<file path="config.mk">
export PLATFORM = ihp-sg13g2
export DESIGN_NAME = dvi_tmds_encoder_flat
export DESIGN_NICKNAME = d
export VERILOG_FILES = /design/src/rtl/dvi_tmds_encoder_if.sv /design/src/rtl/dvi_tmds_encoder.sv /design/src/flat_wrapper.sv
export SDC_FILE = /design/constraint.sdc
export NUM_CORES = 1
export LEC_CHECK = 0
export BUFFER_PORTS_ARGS = -buffer_cell sg13g2_buf_2
export CAP_MARGIN = 20
export CORE_MARGIN = 25
export CORE_UTILIZATION = 40
export CTS_CLUSTER_SIZE = 6
export DETAILED_ROUTE_END_ITERATION = 8
export GPL_ROUTABILITY_DRIVEN = 0
export GPL_TIMING_DRIVEN = 0
export PLACE_DENSITY_LB_ADDON = 0.08
export SLEW_MARGIN = 10
export SYNTH_ARGS = -nofsm -noshare
export SYNTH_HDL_FRONTEND = slang
export SYNTH_SLANG_ARGS = --single-unit
</file>
<file path="constraint.sdc">
create_clock -name clk -period 2.5 [get_ports clk]
set_input_delay 0.375 -clock clk [delete_from_list [all_inputs] [get_ports clk]]
set_output_delay 0.375 -clock clk [all_outputs]
set_load 0.02 [all_outputs]
</file>
<file path="src/rtl/dvi_tmds_encoder_if.sv">
// Pixel-side bus of the TMDS encoder: video/control inputs and the encoded symbol.
// With TMDS_TERC4_EN defined the bus also carries the data-island controls island/terc.
interface dvi_tmds_encoder_if;
    logic              de;
    logic [7:0]        din;
    logic [1:0]        ctrl;
    logic [9:0]        dout;
    logic signed [4:0] disparity;
`ifdef TMDS_TERC4_EN
    logic              island;
    logic [3:0]        terc;

    modport master (output de, din, ctrl, island, terc, input dout, disparity);
    modport slave  (input de, din, ctrl, island, terc, output dout, disparity);
`else
    modport master (output de, din, ctrl, input dout, disparity);
    modport slave  (input de, din, ctrl, output dout, disparity);
`endif
endinterface

</file>
<file path="src/rtl/dvi_tmds_encoder.sv">
// Single-channel DVI TMDS 8b/10b encoder, fixed two-stage pipeline in the pixel-clock domain.
// Optional macro TMDS_TERC4_EN adds TERC4 data-island symbols with priority island > de > control.
module dvi_tmds_encoder #(
    parameter logic [9:0] CTRL_RESET = 10'h354
) (
    input  logic              clk,
    input  logic              resetn,
    dvi_tmds_encoder_if.slave bus
);

    function automatic logic [3:0] popcount8(input logic [7:0] v);
        logic [3:0] n;
        n = 4'd0;
        for (int i = 0; i < 8; i++) n = n + {3'd0, v[i]};
        return n;
    endfunction

    function automatic logic [9:0] ctrlToken(input logic [1:0] c);
        logic [9:0] t;
        case (c)
            2'b00:   t = 10'b1101010100;
            2'b01:   t = 10'b0010101011;
            2'b10:   t = 10'b0101010100;
            default: t = 10'b1010101011;
        endcase
        return t;
    endfunction

`ifdef TMDS_TERC4_EN
    function automatic logic [9:0] terc4Token(input logic [3:0] t);
        logic [9:0] s;
        case (t)
            4'd0:    s = 10'b1010011100;
            4'd1:    s = 10'b1001100011;
            4'd2:    s = 10'b1011100100;
            4'd3:    s = 10'b1011100010;
            4'd4:    s = 10'b0101110001;
            4'd5:    s = 10'b0100011110;
            4'd6:    s = 10'b0110001110;
            4'd7:    s = 10'b0100111100;
            4'd8:    s = 10'b1011001100;
            4'd9:    s = 10'b0100111001;
            4'd10:   s = 10'b0110011100;
            4'd11:   s = 10'b1011000110;
            4'd12:   s = 10'b1010001110;
            4'd13:   s = 10'b1001110001;
            4'd14:   s = 10'b0101100011;
            default: s = 10'b1011000011;
        endcase
        return s;
    endfunction
`endif

    // Stage 1: transition-minimised word q_m; XNOR chain chosen when din is ones-heavy
    logic [3:0] n1d;
    logic       useXnor;
    logic [8:0] qm_d;

    always_comb begin
        n1d     = popcount8(bus.din);
        useXnor = (n1d > 4'd4) || ((n1d == 4'd4) && !bus.din[0]);
        qm_d    = '0;
        qm_d[0] = bus.din[0];
        for (int i = 1; i < 8; i++)
            qm_d[i] = useXnor ? ~(qm_d[i-1] ^ bus.din[i]) : (qm_d[i-1] ^ bus.din[i]);
        qm_d[8] = ~useXnor;
    end

    logic       de_q;
    logic [1:0] ctrl_q;
    logic [8:0] qm_q;
`ifdef TMDS_TERC4_EN
    logic       island_q;
    logic [3:0] terc_q;
`endif

    always_ff @(posedge clk or negedge resetn) begin
        if (!resetn) begin
            de_q     <= 1'b0;
            ctrl_q   <= 2'b00;
            qm_q     <= '0;
`ifdef TMDS_TERC4_EN
            island_q <= 1'b0;
            terc_q   <= 4'd0;
`endif
        end else begin
            de_q     <= bus.de;
            ctrl_q   <= bus.ctrl;
            qm_q     <= qm_d;
`ifdef TMDS_TERC4_EN
            island_q <= bus.island;
            terc_q   <= bus.terc;
`endif
        end
    end

    // Stage 2: pick polarity of q_m against the running disparity; diff = n1q - n0q
    logic [3:0]        n1q;
    logic signed [4:0] diff;
    logic signed [4:0] cnt_d;
    logic signed [4:0] cnt_q;
    logic [9:0]        dout_d;
    logic [9:0]        dout_q;
    logic              forceCtrl;

    always_comb begin
        n1q    = popcount8(qm_q[7:0]);
        diff   = $signed({n1q, 1'b0} - 5'd8);
        dout_d = ctrlToken(ctrl_q);
        cnt_d  = 5'sd0;
        forceCtrl = !de_q;
`ifdef TMDS_TERC4_EN
        if (island_q) begin
            dout_d    = terc4Token(terc_q);
            forceCtrl = 1'b0;
        end else
`endif
        if (forceCtrl) begin
            dout_d = ctrlToken(ctrl_q);
        end else if ((cnt_q == 5'sd0) || (n1q == 4'd4)) begin
            dout_d = {~qm_q[8], qm_q[8], qm_q[8] ? qm_q[7:0] : ~qm_q[7:0]};
            cnt_d  = qm_q[8] ? (cnt_q + diff) : (cnt_q - diff);
        end else if (((cnt_q > 5'sd0) && (n1q > 4'd4)) || ((cnt_q < 5'sd0) && (n1q < 4'd4))) begin
            dout_d = {1'b1, qm_q[8], ~qm_q[7:0]};
            cnt_d  = cnt_q + (qm_q[8] ? 5'sd2 : 5'sd0) - diff;
        end else begin
            dout_d = {1'b0, qm_q[8], qm_q[7:0]};
            cnt_d  = cnt_q + diff - (qm_q[8] ? 5'sd0 : 5'sd2);
        end
    end

    always_ff @(posedge clk or negedge resetn) begin
        if (!resetn) begin
            dout_q <= CTRL_RESET;
            cnt_q  <= 5'sd0;
        end else begin
            dout_q <= dout_d;
            cnt_q  <= cnt_d;
        end
    end

    assign bus.dout      = dout_q;
    assign bus.disparity = cnt_q;

endmodule

</file>
<file path="src/flat_wrapper.sv">
// flat-port wrapper written by rule: the top's interface ports become plain ports
module dvi_tmds_encoder_flat 
#(
    parameter logic [9:0] CTRL_RESET = 10'h354
)
  (clk, resetn, bus_de, bus_din, bus_ctrl, bus_dout, bus_disparity);
  dvi_tmds_encoder_if bus_i ();
  input  logic clk;
  input  logic resetn;
  input wire logic [$bits(bus_i.de)-1:0] bus_de;
  input wire logic [$bits(bus_i.din)-1:0] bus_din;
  input wire logic [$bits(bus_i.ctrl)-1:0] bus_ctrl;
  output wire logic [$bits(bus_i.dout)-1:0] bus_dout;
  output wire logic [$bits(bus_i.disparity)-1:0] bus_disparity;
  assign bus_i.de = bus_de;
  assign bus_i.din = bus_din;
  assign bus_i.ctrl = bus_ctrl;
  assign bus_dout = bus_i.dout;
  assign bus_disparity = bus_i.disparity;
  dvi_tmds_encoder #(.CTRL_RESET(CTRL_RESET)) u_core (.clk(clk), .resetn(resetn), .bus(bus_i));
endmodule
</file>
==> flow_summary.ini, run 1 <==
[finish]
diodes = 0
design_area_sq_um = 4703
drive_above_1_share = 0.1519
layout_commonest_cell = xnor2_1
layout_common_cells = xnor2_1 (38), buf_2 (37), buf_1 (29), o21ai_1 (29), nor2_1 (27)
fin_util = 0.4725
area_growth_pct = 13.14
nNetsFinal = 375
instances_no_fill = 362

[global_routing]
grt.total_usage = 0.04950
antenna_found_initial = 0
grt-ovfl-total = 0
first_global_vias = 2364
grt_max_degree = 9
grt_pass1_wl_um = 13780

[logic_synthesis]
synth_comb_area_leader = simple AND/OR/NAND/NOR gates
synthXorXnorAreaFrac = 0.1537
ys_types = 35
synth_compound_area_frac = 0.1929
synthesis.area_sq_um = 4157
syn_area_per_cell_sq_um = 13.86
synthMuxAreaShare = 0.03623
syn_inst = 300
synth-simple-area-share = 0.2353
synth.net_count = 313
yosysSeqAreaShare = 0.3064
ys_ff_latch = 26
yosysWarnings = 1

[clock_network]
clock-sinks = 26
cts_tree = done
cts_hold_buf = 0
path_clk_slew_ns = 0.06
clockBufferDepth = 2
clockRootBuffer = buf_4
clk_latency_ns = 0.20
cts_made_buffers = 5
cts-htree-levels = 2

[detailed_routing]
drt-initial-drc-count = 120
post_drt_via_cell_ratio = 6.240
ant_nets = 0
avgRoutedWirePerCell_um = 23.26
drc = 0
num_vias = 2259
wl_um = 8419
firstDrtPassIters = 4

[critical_path]
arrival_ns = 2.41
endpoint_kind = flip-flop
required_ns = 2.58
cp_common_cell = buf_2
critPathMaxFanout = 8
crit_chain = buf_16 -> buf_2 -> xnor2_1 -> xnor2_1 -> buf_2 -> mux2_2 -> a21o_2 -> nand3_1 -> a221oi_1 -> buf_4 -> buf_2 -> mux2_1 -> nor2_1 -> or4_1 -> nand3b_1 -> mux2_1
critical-path-slowest-cell = dfrbpq_1
crit_path_max_incr_delay_ns = 0.22
reg2reg_slack_ns = 0.17
worstSetupPathType = flip-flop to flip-flop
critPathLaunchType = flip-flop

[timing]
rsz0062_at_grt = false
hold_slack_ns = 0.2607
setup-violations-final = 0
min_period_ns = 2.327
tightestPinTransition_ns = 0.3828
hold_viol = 0
maxSlewViolCount = 0
skew_ns = 0.01098
fmax_mhz = 429.8
maxSlewHeadroom = 0.8473
drv_fanout = 0
period_share = 0.9306

[placed_design]
io_buffers = 24
hpwlAfterDp_um = 6422
dpl_cell_area_sq_um = 4498
placed_cells = 341

[worst_hold_path]
hp-class = input port to flip-flop

[flow_run]
max-cap-violations = 0

[die]
tapCellCount = 0
dieArea_sq_um = 23090
io-pin-count = 28
row_count = 26
core_area_sq_um = 9954
die_h_um = 151.9
die_w_um = 151.9
start_util = 0.4176

[run_status]
outcome = complete, no violations
## Yosys cell counts (all sizes together)
cell type,n,share of area
nand3,18,0.039
nand3b,3,0.0092
buf,16,0.050
a22oi,4,0.010
and2,4,0.0087
nor2,27,0.047
xnor2,38,0.13
nor3,12,0.028
and3,2,0.0061
inv,18,0.024
xor2,6,0.021
a221oi,10,0.035
or4,4,0.014
a21oi,21,0.047
nor4,1,0.0026
nand4,4,0.010
tielo,1,0.0017
or3,1,0.0031
a21o,12,0.037
nor2b,4,0.0087
or2,3,0.0065
mux2,8,0.036
nand2,24,0.043
dfrbpq,26,0.31
nand2b,4,0.0087
o21ai,29,0.063
## critical path, delay by kind of cell (launching register included)
kind	cells	cell delay [ns]
DFF	1	0.22
and+or+nand+nor	4	0.41
buffers and inverters	5	0.60
muxes	3	0.46
AOI/OAI and AO/OA	2	0.29
xor gates and xnor gates	2	0.22
## timing repair
action	in CTS	in global routing
gates resized for setup	0	8
setup buffers	3	11
endpoints found under the setup margin	11	11
gates cloned	0	0
pin swaps	1	4
## through the flow
step                      setup WS, ns  setup TNS, ns
after floorplan                 0.4577              0
after global placement          0.1924              0
after detailed placement       -0.2116         -1.125
after CTS                     0.008666              0
after global routing         0.0008997              0
final                           0.1734              0
## routing by layer
metal	vias up	routed length, um	GRT usage
Metal2	1035	4257	0.1148
Metal1	1184	-	-
Metal4	2	135	0
Metal5	-	2	0
Metal3	38	4024	0.08606
## flip-flops by register name, summed over array words and instances (netlist names)
| register | cells |
|---|---|
| u_core.qm_q | 9 |
| u_core.bus.dout | 10 |
| u_core.de_q | 1 |
| u_core.bus.disparity | 4 |
| u_core.ctrl_q | 2 |
## layout make-up
class / instances / area, sq um
buffer: 16 / 208.7
timing repair buffer: 55 / 459.0
inverter: 18 / 97.98
fill: 636 / 5251
sequential: 26 / 1274
tie: 1 / 7.258
clock buffer: 5 / 72.58
multi-input combinational: 239 / 2573
clock inverter: 2 / 10.89
## path summary, 6_finish.rpt
path	start	depth (start not counted)	end
max	u_core.qm_q[0]	16	u_core.bus.disparity[3]
min	bus_ctrl[1]	1	u_core.ctrl_q[1]
max reg2reg	u_core.qm_q[0]	16	u_core.bus.disparity[3]
min reg2reg	u_core.ctrl_q[1]	2	u_core.bus.dout[9]
max in group asynchronous	resetn	3	u_core.qm_q[0]
min in group asynchronous	resetn	2	u_core.bus.disparity[1]
## logic make-up (layout without fill, tap and decap cells)
kind of cell	Yosys count	count (layout)
buffers and inverters	34	96
AND/OR/NAND/NOR	111	111
multiplexers	8	8
flip-flops	26	26
AO/OA/AOI/OAI	76	76
XOR/XNOR	44	44
other	1	1
Power of run 1 is not shown: default switching activity piles up to over one toggle a cycle in this logic, so the estimate is an artifact.
==> inputs of run 2 (changes only) <==
Settings changed: CORE_UTILIZATION 40 to 45, RECOVER_POWER set to 100.
==> run 2 against run 1 <==
Via count down 0.40%. Global-route usage up 0.47 points. Critical path type unchanged. Highest routed layer is now Metal4. Hold slack worse by 0.0024 ns. Sequential share of layout area up 0.20 points. Register-to-register slack about the same. Non-clock buffer count down 3. Critical endpoint unchanged.
==> flow_summary.ini, run 2 (same netlist as run 1, synthesis figures left out) <==
[global_routing]
grt_pass1_wl_um = 13650
grt_max_degree = 9
grt.total_usage = 0.05416
antenna_found_initial = 0
first_global_vias = 2283
grt-ovfl-total = 0

[critical_path]
crit_chain = buf_2 -> buf_1 -> o21ai_1 -> buf_1 -> nand3_1 -> nor2b_1 -> a21o_1 -> nand3_1 -> a221oi_1 -> buf_4 -> buf_2 -> mux2_1 -> nor2_1 -> or4_1 -> nand3b_1 -> mux2_1
crit_path_max_incr_delay_ns = 0.19
required_ns = 2.59
worstSetupPathType = flip-flop to flip-flop
reg2regPathDepth = 16
endpoint_kind = flip-flop
critPathMaxFanout = 8
reg2reg_slack_ns = 0.19
critPathLaunchType = flip-flop
critical-path-slowest-cell = dfrbpq_1
rr_endpoint = u_core.bus.disparity[3]
critPathLaunch = u_core.qm_q[4]
r2r-start = u_core.qm_q[4]
arrival_ns = 2.40
crit_end = u_core.bus.disparity[3]

[finish]
layout_common_cells = buf_1 (43), xnor2_1 (38), o21ai_1 (29)
layout_commonest_cell = buf_1
area_growth_pct = 12.31
diodes = 0
largest_reg_flops = 10
fillers = 581
multi_input_area_sq_um = 2576
regArea_sq_um = 1274
drive_above_1_share = 0.1086
nNetsFinal = 372

[clock_network]
cts_tree = done
path_clk_slew_ns = 0.06
cts_made_buffers = 5
clockBufferDepth = 2
clk_latency_ns = 0.20
clockRootBuffer = buf_4
clock-sinks = 26
cts_hold_buf = 0
cts-htree-levels = 2

[detailed_routing]
drc = 0
ant_nets = 0
num_vias = 2250
avgRoutedWirePerCell_um = 23.69
firstDrtPassIters = 4
wl_um = 8503
drt-initial-drc-count = 144
post_drt_via_cell_ratio = 6.267

[timing]
tightestPinTransition_ns = 0.3644
finalWorstSetupSlack_ns = 0.1877
maxSlewViolCount = 0
min_period_ns = 2.312
setup-violations-final = 0
hold_viol = 0
skew_ns = 0.01262
drv_fanout = 0
tns_ns = 0
maxSlewHeadroom = 0.8547
period_share = 0.9249
fmax_mhz = 432.5
hold_slack_ns = 0.2583

[placed_design]
dp_slack_ns = -0.1963
io_buffers = 24
hpwlAfterDp_um = 6588

[die]
die_h_um = 146.1
start_util = 0.4605
die_w_um = 146.1
dieArea_sq_um = 21350
tapCellCount = 0
io-pin-count = 28
core_area_sq_um = 9027
row_count = 25

[flow_run]
max-cap-violations = 0

[worst_hold_path]
hp-class = input port to flip-flop

[run_status]
outcome = complete, no violations
## run 2: cell count changes in the layout (fill, tap and decap cells not counted)
cell     before  now
buf_1        29   43
buf_2        37   19
buf_8         2    3
nor2b_1       4    3
nor2b_2       0    1
## run 2: critical path: cells and delay by family, from the launching register on
family / cells / cell delay, ns
DFF: 1 / 0.19
and+or+nand+nor: 6 / 0.61
muxes: 2 / 0.32
buffers and inverters: 5 / 0.64
AOI/OAI and AO/OA: 3 / 0.44
## run 2: per-layer routing
layer / vias up / global-route usage / wire, um
Metal1: 1181 / - / -
Metal3: 41 / 0.09241 / 4034
Metal5: - / 0 / 0
Metal2: 1028 / 0.1271 / 4311
Metal4: 0 / 0.0008545 / 157
## run 2: area by class of cell
cell class | count | share of cell area
Inverter | 18 | 0.02099
Clock buffer | 5 | 0.01555
Buffer | 16 | 0.04431
Timing Repair Buffer | 52 | 0.09056
Multi-Input combinational cell | 239 | 0.5519
Tie cell | 1 | 0.001555
Clock inverter | 2 | 0.002332
Sequential cell | 26 | 0.2728
## run 2: how the worst min path moves through the flow
stage                                    end  depth (start not counted)              from
final                       u_core.ctrl_q[1]                          1       bus_ctrl[1]
after global routing        u_core.ctrl_q[1]                          1       bus_ctrl[1]
after CTS                   u_core.ctrl_q[1]                          1       bus_ctrl[1]
after detailed placement  u_core.bus.dout[9]                          2  u_core.ctrl_q[1]
after global placement    u_core.bus.dout[9]                          2  u_core.ctrl_q[1]
after floorplan           u_core.bus.dout[9]                          2       u_core.de_q
## run 2: per-stage QoR
| stage | area [sq um] | util | cells |
|---|---|---|---|
| finish | 4668 | 0.5172 | 359 |
| global route | 4668 | 0.5172 | 359 |
| CTS | 4609 | 0.5106 | 351 |
| detailed placement | 4498 | 0.4983 | 341 |
| global placement | 4375 | 0.4846 | 324 |
| floorplan | 4157 | - | 300 |
## run 2: repair_timing
item,4_1_cts,5_1_grt
endpoints found under the setup margin,11,11
pin swaps,2,3
setup buffers,3,8
gates resized for setup,1,8
Power of run 2 is left out for the same reason.
